<file path="src/rtl/sg13g2_latch_regfile.sv">
// sg13g2_latch_regfile: latch-array register file with flop-staged writes strobed into latches during CLK low
module sg13g2_dlhrq #(
    parameter int DRIVE_LEVEL = 1
) (
    input  logic D,
    input  logic RESET_B,
    input  logic GATE,
    output logic Q
);
    if (DRIVE_LEVEL < 1) begin : g_bad_drive
        $error("sg13g2_dlhrq: DRIVE_LEVEL must be >= 1");
    end
    // High-transparent latch; reset dominates the gate
    always_latch begin
        if (!RESET_B) Q <= 1'b0;
        else if (GATE) Q <= D;
    end
endmodule

module sg13g2_latch_regfile #(
    parameter int WIDTH = 8,
    parameter int DEPTH = 4,
    localparam int AW = $clog2(DEPTH),
    parameter int DRIVE_LEVEL = 1,
    parameter bit BYPASS = 1'b1
) (
    input  logic             CLK,
    input  logic             RESET_B,
    input  logic             wr_en,
    input  logic [AW-1:0]    wr_addr,
    input  logic [WIDTH-1:0] wr_data,
    input  logic             clr_all,
    input  logic [AW-1:0]    rd_addr,
    output logic [WIDTH-1:0] rd_data,
    output logic             rd_valid,
    output logic [DEPTH-1:0] valid,
    output logic             wr_err
);
    localparam logic [AW:0] DEPTH_W = DEPTH[AW:0];
    if (DEPTH < 2 || WIDTH < 1) begin : g_bad_cfg
        $error("sg13g2_latch_regfile: need DEPTH >= 2 and WIDTH >= 1");
    end
    logic                        wr_pend_q, wr_pend_d;
    logic                        wr_err_q, wr_err_d;
    logic [AW-1:0]               addr_q, addr_d;
    logic [WIDTH-1:0]            data_q, data_d;
    logic [DEPTH-1:0]            valid_q, valid_d;
    logic [DEPTH-1:0]            wr_dec, gate_sel, gate;
    logic [DEPTH-1:0][WIDTH-1:0] entry;
    logic                        wr_ok;
    assign wr_ok = wr_en && ({1'b0, wr_addr} < DEPTH_W);
    // Next state of the staging flops, error pulse and valid flags
    always_comb begin
        wr_pend_d = wr_ok;
        addr_d    = wr_addr;
        data_d    = wr_data;
        wr_err_d  = wr_en && !wr_ok;
        valid_d   = (clr_all ? '0 : valid_q) | wr_dec;
    end
    // Write staging and valid flags; everything clears asynchronously, dropping any pending write
    always_ff @(posedge CLK or negedge RESET_B) begin
        if (!RESET_B) begin
            wr_pend_q <= 1'b0;
            wr_err_q  <= 1'b0;
            addr_q    <= '0;
            data_q    <= '0;
            valid_q   <= '0;
        end else begin
            wr_pend_q <= wr_pend_d;
            wr_err_q  <= wr_err_d;
            addr_q    <= addr_d;
            data_q    <= data_d;
            valid_q   <= valid_d;
        end
    end
    // Strobe decode comes only from flops, so its settling while CLK is high is masked by the AND with ~CLK
    for (genvar g = 0; g < DEPTH; g++) begin : g_entry
        logic [WIDTH-1:0] row;
        assign wr_dec[g]   = wr_ok && (wr_addr == AW'(g));
        assign gate_sel[g] = wr_pend_q && (addr_q == AW'(g));
        assign gate[g]     = gate_sel[g] & ~CLK;
        assign entry[g]    = row;
        for (genvar b = 0; b < WIDTH; b++) begin : g_bit
            sg13g2_dlhrq #(
                .DRIVE_LEVEL(DRIVE_LEVEL)
            ) u_lat (
                .D      (data_q[b]),
                .RESET_B(RESET_B),
                .GATE   (gate[g]),
                .Q      (row[b])
            );
        end
    end
    // Read mux; out-of-range addresses read zero, a staged write to the same entry is forwarded when enabled
    always_comb begin
        rd_data  = '0;
        rd_valid = 1'b0;
        for (int i = 0; i < DEPTH; i++) begin
            if (rd_addr == AW'(i)) begin
                rd_data  = (BYPASS && wr_pend_q && addr_q == rd_addr) ? data_q : entry[i];
                rd_valid = valid_q[i];
            end
        end
    end
    assign valid  = valid_q;
    assign wr_err = wr_err_q;
endmodule

</file>
<file path="config.mk">
export PLATFORM = ihp-sg13g2
export DESIGN_NAME = sg13g2_latch_regfile
export DESIGN_NICKNAME = d
export VERILOG_FILES = /design/src/rtl/sg13g2_latch_regfile.sv
export SDC_FILE = /design/constraint.sdc
export NUM_CORES = 1
export LEC_CHECK = 0
export ABC_AREA = 1
export BUFFER_PORTS_ARGS = -buffer_cell sg13g2_buf_2
export CAP_MARGIN = 20
export CORE_MARGIN = 18
export CORE_UTILIZATION = 35
export DETAILED_ROUTE_END_ITERATION = 10
export PLACE_DENSITY = 0.6
export REMOVE_ABC_BUFFERS = 1
export SYNTH_ARGS = -nofsm -noshare
export SYNTH_HDL_FRONTEND = slang
export SYNTH_SLANG_ARGS = --single-unit
</file>
<file path="constraint.sdc">
create_clock -name CLK -period 2.85 [get_ports CLK]
set_input_delay 0.4275 -clock CLK [delete_from_list [all_inputs] [get_ports CLK]]
set_output_delay 0.4275 -clock CLK [all_outputs]
set_load 0.03 [all_outputs]
</file>
Yosys cells after proc, flatten, opt, wreduce, memory -nomap -nowiden
Cells that the tools add are included.
Widths: inputs -> output; s select.
- bits in registers: 15
- latch bits: 32
- input bits: 16
- output and inout port bits: 14
- word-level logic and storage cells: 149
- equality and inequality tests: 10
- muxes and demuxes: 85
- bitwise gates (word level): 6
- reductions and logical operators: 12
- operators with widths (operator ; count):
    $mux 1 ; 76
    $mux 8 ; 8
    $eq 2x2->1 const B ; 6
    $logic_and 1x1->1 ; 9
    $eq 2x1->1 const B ; 3
    $logic_not 2->1 ; 3
    $and 1x1->1 ; 4
    $mux 4 ; 1
    $or 4x4->4 ; 1
    $eq 2x2->1 ; 1
    $not 1->1 ; 1

Logic depth before layout (Yosys ltp)
Gate-level depths: netlist (run 1).
- word-level depth: 7
- depth in mapped cells: 10
- gate-level depth less buffers: 9

Hierarchy
A second synthesis (run 1) with hierarchy kept.
- cell total of the unflattened synthesis: 294
- area, all modules: 3748.2 sq um
- by module, submodules not included (module ; instances ; cells an instance ; area an instance (sq um) ; sequential area each (sq um)):
    sg13g2_dlhrq ; 32 ; 5 ; 63.5 ; 0.0
    sg13g2_latch_regfile ; 1 ; 134 ; 1716.1 ; 734.8

==> results by stage, run 1 <==
Floorplan:
- The tap cell count is 0.
- For this configuration, the core starts out at a cell density of between 30% and 40%.
- The die span in y is ~130 um.
- The die area is ~16000 um2.
- In this run the core area contains 24 standard-cell rows.
- 30 I/O pins were placed.
- In this run the horizontal extent of the chip is about 130 um.
- The area of the core region is just over 8000 um2.

Global routing:
- Global routing used under 10% of the available Metal3 tracks.
- The total global routing track utilization is between 5 and 6%.
- Entering global routing, the biggest net connects 9 pins.
- The first global-routing pass estimated 9.32 mm of wire.
- The residual overflow from global routing is 0.
- The initial antenna violation count was 0.
- The Metal2 track utilization from global routing is between 10% and 20%.
- The via count of the first global-routing pass is around 1500.
- The global routing stage identified its most utilized layer as Metal2.
- The Metal4 capacity usage during global routing is less than 1%.

Min path:
- The hold path startpoint is RESET_B.
- The path class of the tightest hold or removal check is input port to clock gate.
- The depth of the worst hold-timing path is 6.

Finish:
- In the final layout, flip-flops and latches occupy 1720 um2.
- The post-route netlist has between 20% and 30% of its cells at a drive strength greater than 1.
- The post-synthesis to final-layout area growth is 37.2%.
- Leaving out fill and tap cells, the most frequent cell in the layout is sg13g2_nand2_1.
- After filler insertion, the fill cell instance count of the layout stands at 512.
- The top cell types in the final layout, fill and taps aside, are 42 x sg13g2_nand2_1, 32 x sg13g2_dlhq_1, 29 x sg13g2_buf_4.
- The number of nets in the final layout is between 200 and 300.
- Summing all multi-input logic gate instances after layout gives 1140 um2.
- 0 antenna diodes ended up in the layout.

Setup path:
- The worst setup path is captured at an output pin.
- On the worst path, the slowest cell contributes a delay of ~0.17 ns.
- The signal on the critical path passes through nand2_1 > a21oi_2 > nor2_2 > nand2_2 > buf_8.
- The startpoint of the worst-slack reg-to-reg timing path is data_q[0].
- The endpoint identified for the worst register-to-register timing path is g_entry[2].g_bit[0].u_lat.Q.
- The cell depth of the worst flop-to-flop path is 2.
- The register-to-register path setup slack is between 1 and 1.5 ns.
- In this run the worst path has a maximum fanout of 1.
- For the worst setup path, the data required time is 2.42 ns.
- STA classifies the critical path startpoint as a latch.
- The critical path is of the latch to output pin type.
- The worst-path cell with the longest stage delay is sg13g2_dlhq_1.
- STA puts the critical path data arrival time at between 2 and 3 ns.

Timing:
- Setup violations remaining at the end of the flow were counted as 8.
- The slew at the pin with the worst max-slew slack is ~0.39 ns.
- The setup clock skew after layout is ~0.026 ns.
- The max-fanout violation count was 0.
- The count of final max-slew check failures is 0.
- The final-layout setup total negative slack is -1.93 ns.
- The worst-case headroom to the max-slew limit is 84.6%.
- In the post-route analysis, the smallest setup slack over all paths is -0.251 ns.
- The number of failing hold endpoints at the final stage is 0.
- Setup repair after global routing could not meet its margin everywhere.

Placement:
- The placer's final routability congestion estimate is 0.489.
- The total of buffers placed on input and output ports is 28.
- The HPWL after detailed placement is between 3 and 4 mm.

Power and ir drop:
- In this run the power density over the cells is 197 nW/um2.
- The design draws 796 uW.
- IR analysis of the VDD net gives a maximum drop of around 2.5 mV.
- The analysis attributes to cell leakage a power of 290 nW.

Clocking:
- The later pin in the worst-skew pair is clocked with a latency of roughly 0.60 ns.
- TritonCTS built the clock tree.
- The clock transition at the registers of the reported paths is around 0.04 ns.
- After clock tree synthesis, the setup repair step added 0 buffers.

Route:
- The number of DRC violations after detailed routing is 0.
- The antenna violation net count after detailed routing is 0.
- The detailed-router iteration count before antenna repair is 4.
- After detailed routing, the average wire length per cell comes to 21.3 um.
- For this block, the via count after detailed routing is 1460.
- For this block, the initial DRC count from the detailed router was between 80 and 90.
- After detailed routing, the number of vias per cell comes to 5.27.
- The total wirelength of the detailed-routed design is between 5 and 6 mm.

Synth:
- The number of standard cells after synthesis is 202.
- The cell area that synthesis handed to floorplanning was a little under 3000 um2.
- The synthesized design contains 47 register bits.
- The post-synthesis cell type count is 16.
- Each instance of the synthesized netlist takes up on average between 10 and 15 um2.
- The number of warning messages in the yosys log is 1.

Outcome:
- The checks that failed: setup timing.
- The run finished, with violations left.

Run:
- The number of max-cap violations is 0.
==> through the flow <==
stage	cell area [um2]	setup WS, ns	hold slack, ns	cells	util, %
after floorplan	2890	0.475	-0.998	197	-
after global placement	3210	0.468	-0.593	234	38.8
after detailed placement	3210	0.469	-0.596	234	38.8
after CTS	3870	-0.256	0.0149	276	46.8
after global routing	4050	-0.350	0.122	277	48.9
final	4050	-0.251	0.106	277	48.9
==> worst max-delay path by stage <==
stage                                start    endpoint  slack [ns]
4_1_cts        g_entry[1].g_bit[3].u_lat.Q  rd_data[3]       -0.26
5_1_grt        g_entry[1].g_bit[3].u_lat.Q  rd_data[3]       -0.35
6_report       g_entry[1].g_bit[0].u_lat.Q  rd_data[0]       -0.25
3_3_place_gp   g_entry[3].g_bit[0].u_lat.Q  rd_data[0]        0.47
3_5_place_dp   g_entry[1].g_bit[0].u_lat.Q  rd_data[0]        0.47
2_1_floorplan  g_entry[0].g_bit[6].u_lat.Q  rd_data[6]        0.48
==> repair_timing <==
action	in CTS	in global routing
hold endpoints to repair	15	1
gates resized for setup	5	32
hold buffers	14	1
cloned	0	0
setup endpoints to repair	8	8
pin swaps	3	9
==> registers in the layout, indices dropped and copies added (netlist names) <==
register	flops
addr_q	2
data_q	8
g_entry.g_bit.u_lat.Q	32
valid	4
wr_pend_q	1
==> cells by family after synthesis <==
kind of cell / Yosys count / share of synthesized area, %
AND/OR/NAND/NOR: 90 / 23.6
flip-flops: 15 / 24.9
other: 1 / 0.246
XOR/XNOR: 1 / 0.492
buffers and inverters: 27 / 6.03
latches: 32 / 33.5
AO/OA/AOI/OAI: 36 / 11.3
==> synthesized netlist by cell type <==
master,instances,share of area (%)
sg13g2_a21oi_1,28,8.6
sg13g2_nor2_1,18,4.4
sg13g2_nor2b_1,2,0.62
sg13g2_nor2b_2,1,0.43
sg13g2_dfrbpq_1,15,25
sg13g2_buf_4,3,1.5
sg13g2_xnor2_1,1,0.49
sg13g2_inv_1,22,4.1
sg13g2_o21ai_1,4,1.2
sg13g2_a22oi_1,4,1.5
sg13g2_nand2_2,1,0.37
sg13g2_dlhq_1,32,33
sg13g2_nand2_1,52,13
sg13g2_nand3_1,16,4.9
sg13g2_tielo,1,0.25
sg13g2_buf_1,2,0.49
==> report_power, final <==
| part | internal (mW) | switching (mW) |
|---|---|---|
| sequential | 0.361 | 0.00821 |
| combinational | 0.0599 | 0.0696 |
| clock | 0.195 | 0.102 |
| total | 0.616 | 0.180 |
==> critical path: cells and delay by family, from the launching register on <==
family                 cells  cell delay, ns
buffers and inverters      1            0.09
latches                    1            0.17
AOI/OAI and AO/OA          1            0.06
and+or+nand+nor            3            0.20
==> cell type report <==
type	instances	area share (%)
Clock buffer	27	9.68
Clock inverter	1	0.134
Inverter	22	2.96
Multi-Input combinational cell	127	28.1
Sequential cell	47	42.5
Tie cell	1	0.179
Timing Repair Buffer	52	16.4
==> per-layer routing <==
metal,vias to the layer above,wire length (um)
Metal4,0,257
Metal3,44,2450
Metal1,802,-
Metal2,614,3200
Metal5,-,0
Power figures use the tool's default switching activity.
==> run 2, diff against run 1 <==
Settings changed: HOLD_SLACK_MARGIN set to 0.15.
Clock period 2.85 ns to 3.3 ns, I/O delays scaled along.
==> run 2 against run 1 <==
  * The flow still finishes with violations (setup timing)
  * Via count decreased by 0.21%
  * Power fell by 13%
  * Highest routed layer unchanged
  * Register-to-register slack gained 0.25 ns
  * Critical path type unchanged
  * Combinational power down 8%
  * Critical path depth fell by 1
  * Hold slack improved by 0.088 ns
  * Utilization rose by 1.2 points
==> results by stage, run 2 (synthesized netlist as in run 1, its figures left out) <==
Outcome:
- The flow ran to the end, but the final reports show violations.
- The checks that failed: setup timing.

Finish:
- The most common library cell in the layout ignoring fill and taps is sg13g2_nand2_1.
- The number of nets in the final layout is between 200 and 300.
- In the final layout, the multi-input gates occupy 1200 um2.
- In the layout the commonest cells are 40 x sg13g2_nand2_1, 32 x sg13g2_dlhq_1, 27 x sg13g2_buf_4.
- The flip-flop count of the largest register after layout is 32.
- The utilization of the core after routing is between 50% and 60%.
- Once layout is complete, the cells apart from fillers number 277.
- The share of cells above drive strength 1 is around a third.
- The final-layout fill cell count is 491.
- 0 antenna diodes ended up in the layout.
- The total area of sequential cells is between 1500 and 2000 um2.
- The most flop-heavy register is g_entry.g_bit.u_lat.Q.
- The post-synthesis to final-layout area growth is 40.5%.
- The summed area of non-filler cells in the final layout is between 4000 and 5000 um2.

Power and ir drop:
- For this design the ratio of total power to cell area is 167 nW/um2.
- The analysis attributes to cell leakage a power of around 290 nW.
- The total design power is around 700 uW.
- Across the VDD grid, the largest voltage drop is roughly 2.6 mV.

Global routing:
- Entering global routing, the biggest net connects 9 pins.
- The global-route wire length before repair is 9.23 mm.
- The initial antenna violation count is 0.
- Global routing used under 10% of the available tracks.
- The residual overflow from global routing is 0.
- The via count of the first global-routing pass is ~1500.

Floorplan:
- After floorplanning, the core was sized to cover around 8300 um2.
- Row generation in the floorplan step produced 24 rows.
- The die covers 16300 um2.
- The die span in y is 128 um.
- The die width is around 130 um.
- For this configuration, the core starts out at a cell density of between 30% and 40%.
- The tap cell count is 0.
- The number of primary I/O pins is 30.

Route:
- After detailed routing, the average wire length per cell comes to ~21 um.
- The detailed router finished its first iteration with 84 violations.
- The detailed router placed 1457 vias in this run.
- The detailed-router iteration count before antenna repair is 4.
- The post-detailed-route via-to-cell ratio is 5.26.
- Once detail routing completed, the nets flagged for antenna violations numbered 0.
- The number of DRC violations after detailed routing is 0.
- The total wirelength of the detailed-routed design is 5.87 mm.

Min path:
- The startpoint identified for the worst hold timing path is RESET_B.
- Along the worst hold path, the cell count comes to 7.
- The path type of the worst min-delay path is input port to clock gate.

Timing:
- The final-layout setup total negative slack is -0.638 ns.
- The max-fanout violation count came to 0.
- Setup violations remaining at the end of the flow were counted as 8.
- Setup repair after global routing could not meet its margin everywhere.
- The count of final max-slew check failures is 0.
- The worst pin sits at a relative slew slack of ~84%.
- Setup slack on the critical path of the routed design comes to -0.102 ns.
- For the pin with the worst max-slew slack, the measured transition is 0.398 ns.
- The setup clock skew after layout is around 0.032 ns.
- The worst hold margin is between 0.15 and 0.2 ns.
- The number of failing hold endpoints at the final stage was 0.

Placement:
- The post-place setup slack is slightly above 0.6 ns.
- The total of buffers placed on input and output ports is 28.
- The cell area after placement is approximately 3200 um2.
- Routability-driven placement finished with a final weighted congestion of roughly 0.48.
- Detailed placement finished with a half-perimeter wire length of about 3.9 mm.
- The number of placed instances with taps included is around 230.

Setup path:
- In this run the register-to-register setup slack is approximately 1.5 ns.
- The data arrival time at the worst-slack endpoint is just under 3 ns.
- The worst setup path is of the latch to output pin kind.
- The reg-to-reg endpoint is g_entry[0].g_bit[6].u_lat.Q.
- The cell depth of the worst flop-to-flop path is 2.
- In this run the worst path has a maximum fanout of 1.
- The startpoint class of the critical path is a latch.
- STA classifies the critical path endpoint as an output pin.
- The startpoint of the worst-slack reg-to-reg timing path is data_q[6].
- The endpoint required time on the critical path is roughly 2.8 ns.

Clocking:
- The insertion delay to the later sink of the worst-skew pair is ~0.59 ns.
- The clock transition at the registers of the reported paths is 0.03 ns.
- TritonCTS built the clock tree.
- The number of setup buffers added after CTS is 0.

Run:
- The number of max-cap violations is 0.
## run 2: per-layer routing
layer   GRT usage (%)  wire, um  part of all wire [%]  vias up
Metal2           15.0      3060                    52      591
Metal3           8.11      2420                    41       62
Metal5              0         0                     0        -
Metal4          0.177       390                   6.6        0
Metal1              -         -                     -      804
## run 2: cell type report
| type | instances | area share (%) |
|---|---|---|
| Clock buffer | 27 | 9.46 |
| Clock inverter | 1 | 0.131 |
| Sequential cell | 47 | 41.6 |
| Inverter | 22 | 2.89 |
| Timing Repair Buffer | 52 | 16.7 |
| Multi-Input combinational cell | 127 | 29.1 |
| Tie cell | 1 | 0.175 |
## run 2: where the power goes
group | switching (mW) | internal [mW]
Sequential | 0.00734 | 0.312
Combinational | 0.0631 | 0.0561
Clock | 0.0841 | 0.168
Total | 0.154 | 0.536
## run 2: critical path: stages, from the launching register on
cell and delay (ns):
sg13g2_dlhq_1 0.18, sg13g2_a22oi_1 0.08, sg13g2_nand3_1 0.09, sg13g2_nor2b_2 0.11, sg13g2_buf_8 0.08
## run 2: worst max-delay path by stage
stage / from / end / slack (ns) / cells past startpoint
after detailed placement: g_entry[3].g_bit[0].u_lat.Q / rd_data[0] / 0.62 / 5
after global routing: g_entry[2].g_bit[6].u_lat.Q / rd_data[6] / -0.20 / 4
final: g_entry[2].g_bit[6].u_lat.Q / rd_data[6] / -0.10 / 4
after CTS: g_entry[3].g_bit[4].u_lat.Q / rd_data[4] / -0.10 / 5
after floorplan: g_entry[0].g_bit[6].u_lat.Q / rd_data[6] / 0.63 / 3
after global placement: g_entry[3].g_bit[0].u_lat.Q / rd_data[0] / 0.62 / 5
## run 2: what timing repair did
action / in CTS / in global routing
setup endpoints to repair: 8 / 8
endpoints found under the hold margin: 20 / 0
hold buffers: 16 / 0
gates resized for setup: 9 / 43
pin swaps: 7 / 15
==> run 3, diff against run 2 <==
Settings changed: BUFFER_PORTS_ARGS -buffer_cell sg13g2_buf_2 to not set, CORE_UTILIZATION 35 to 58, DONT_BUFFER_PORTS set to 1, MAX_ROUTING_LAYER set to Metal4, PLACE_DENSITY 0.6 to 0.83.
==> run 3 against run 2 <==
  * The flow finishes with violations (hold timing, setup timing)
  * Routed wire length up 20%
  * Worst setup slack worse by 0.016 ns
  * Power down 3.0%
  * Critical endpoint is now rd_data[1]
  * Largest power group unchanged
  * Highest routed layer unchanged
==> results by stage, run 3 (synthesized netlist as in run 1, its figures left out) <==
Global routing:
- Global routing consumed, over all layers together, 12.7% of the routing resources.
- Entering global routing, the biggest net connects 28 pins.
- The residual overflow from global routing is 0.
- The initial antenna violation count is 0.
- The global-route wire length before repair is ~10 mm.
- The via count of the first global-routing pass is roughly 1500.

Placement:
- The total of buffers placed on input and output ports is 0.
- At the end of routability-driven placement, the weighted congestion stood at 0.651.
- The half-perimeter wire length of the detailed placement result is about 3.8 mm.

Timing:
- The count of final max-slew check failures is 0.
- The total setup violations reported at the end of the flow is 8.
- Setup repair after global routing could not meet its margin everywhere.
- The slew at the pin with the worst max-slew slack is between 0.4 and 0.5 ns.
- In the final timing run, aggregate negative setup slack is -0.764 ns.
- For the final database, setup skew stands at around 0.055 ns.
- The number of failing hold endpoints at the final stage is 4.
- Setup slack on the critical path of the routed design comes to -0.118 ns.
- The worst pin sits at a relative slew slack of around 83%.
- Across all hold checks on the routed design, the worst slack comes to -1.63 ns.
- The max-fanout violation count is 0.

Setup path:
- The worst setup path is launched from a latch.
- For the worst setup path, the data arrival time is just under 3 ns.
- The startpoint of the worst-slack reg-to-reg timing path is data_q[5].
- At the worst endpoint, the required time is between 2 and 3 ns.
- STA classifies the critical path endpoint as an output pin.
- The peak per-stage delay on the critical path is about 0.18 ns.
- The critical path in this run is classified as latch to output pin.
- The critical path goes through nand2_1 > a21oi_1 > nor2_2 > nand2_2.
- Tracing the worst setup path back leads to its startpoint at g_entry[0].g_bit[1].u_lat.Q.
- The biggest fanout along the worst timing path is 1.
- The slowest stage of the critical path is the sg13g2_dlhq_1 cell.

Finish:
- Leaving out fill and tap cells, the most frequent cell in the layout is sg13g2_nand2_1.
- Compared with the post-synthesis result, the final layout area differs by 29.3%.
- The antenna diode instance count is 0.
- The number of nets in the final layout is about 270.
- The register with the most flip-flops in the layout has 32 of them.
- The share of cells above drive strength 1 is 27.7%.
- The most flop-heavy register is g_entry.g_bit.u_lat.Q.
- In the layout the commonest cells are 38 x sg13g2_nand2_1, 32 x sg13g2_dlhq_1, 27 x sg13g2_buf_4.

Clocking:
- The clock transition at the registers of the reported paths is ~0.040 ns.
- The number of setup buffers added after CTS is 0.
- In this run, post-CTS hold repair placed 20 buffers.
- The later pin in the worst-skew pair is clocked with a latency of 0.62 ns.
- The clock tree from TritonCTS is built.

Route:
- The detailed-router iteration count before antenna repair is 4.
- Dividing the detail-routed via count by the number of cells gives just under 7.
- The routed design has between 7 and 8 mm of wire.
- In the final routing, the length of wire on Metal2 measures between 3 and 4 mm.
- The number of vias after detailed routing is approximately 1700.
- The Metal4 wirelength from detailed routing is between 1 and 1.5 mm.
- Summed over all nets, wire length on Metal3 after detailed routing comes to about 2.7 mm.
- The number of DRC markers after the initial detailed-route iteration is roughly 280.
- Dividing the detail-routed wire length by the instance count gives about 28 um.
- The detail route stage leaves a number of antenna-violating nets equal to 0.
- After detailed routing, the number of remaining DRC violations is 0.

Floorplan:
- The number of primary I/O pins is 30.
- After floorplanning, the core was divided into 18 placement rows.
- The area of the core region is just under 5000 um2.
- For this configuration, the core starts out at a cell density of about three fifths.
- Measured along the y axis, the die boundary spans between 100 and 150 um.
- In this run the horizontal extent of the chip is around 110 um.
- The tap cell count is 0.
- The die area is around 12000 um2.

Run:
- The tool flagged a number of max-cap violations equal to 0.

Power and ir drop:
- VDD sags by at most approximately 3 mV.
- The leakage power figure is 99.7 nW.
- In this run the power density over the cells is 176 nW/um2.

Min path:
- The path class of the tightest hold or removal check is input port to clock gate.
- The hold path startpoint is RESET_B.

Outcome:
- The final reports fail on hold timing, setup timing.
- The flow ran to the end, but the final reports show violations.
## run 3: critical path: cells and delay by family (launching register included)
| kind | cells | cell delay (ns) |
|---|---|---|
| simple gates | 3 | 0.24 |
| compound gates | 1 | 0.11 |
| latches | 1 | 0.18 |
## run 3: area by class of cell
cell class / instances / area [um2]
tie: 1 / 7.26
clock inverter: 1 / 5.44
clock buffer: 27 / 392
multi-input combinational: 127 / 1210
timing repair buffer: 24 / 356
fill: 176 / 1020
sequential: 47 / 1720
inverter: 22 / 120
## run 3: metal layers
layer	global-route usage, %	vias to the layer above	share of wire, %
Metal1	-	749	-
Metal2	24.0	738	45
Metal3	12.3	196	38
Metal4	2.04	0	16
Metal5	-	-	0
## run 3: power breakdown
| part | total [mW] | internal (mW) | switching, mW |
|---|---|---|---|
| sequential | 0.325 | 0.312 | 0.0131 |
| clock | 0.260 | 0.169 | 0.0914 |
| combinational | 0.0855 | 0.0311 | 0.0544 |
| total | 0.671 | 0.512 | 0.159 |
## run 3: metrics by stage
stage | cell area, um2 | setup slack, ns | instances | total power [mW] | utilization, %
4_1_cts | 3700 | -0.0815 | 249 | 0.655 | 76.6
2_1_floorplan | 2890 | 0.633 | 197 | 0.378 | -
5_1_grt | 3810 | -0.252 | 249 | 0.699 | 78.9
3_3_place_gp | 2920 | 0.606 | 201 | 0.390 | 60.4
3_5_place_dp | 2920 | 0.601 | 201 | 0.393 | 60.4
6_report | 3810 | -0.118 | 249 | 0.671 | 78.9
## run 3: repair_timing
action | CTS | global route
gates cloned | 0 | 0
gates resized for setup | 15 | 25
endpoints found under the setup margin | 8 | 8
endpoints found under the hold margin | 66 | 19
pin swaps | 7 | 13
## run 3: final timing paths
check	end	slack [ns]	depth (start not counted)
max	rd_data[1]	-0.12	4
max in group asynchronous	data_q[2]	3.26	0
min in group asynchronous	data_q[6]	0.02	0
min	clock gate	-1.63	0
max reg2reg	g_entry[1].g_bit[5].u_lat.Q	1.04	3
min in group CLK	data_q[6]	0.31	1
min reg2reg	valid[3]	0.41	2
max in group gated	clock gate	1.02	0
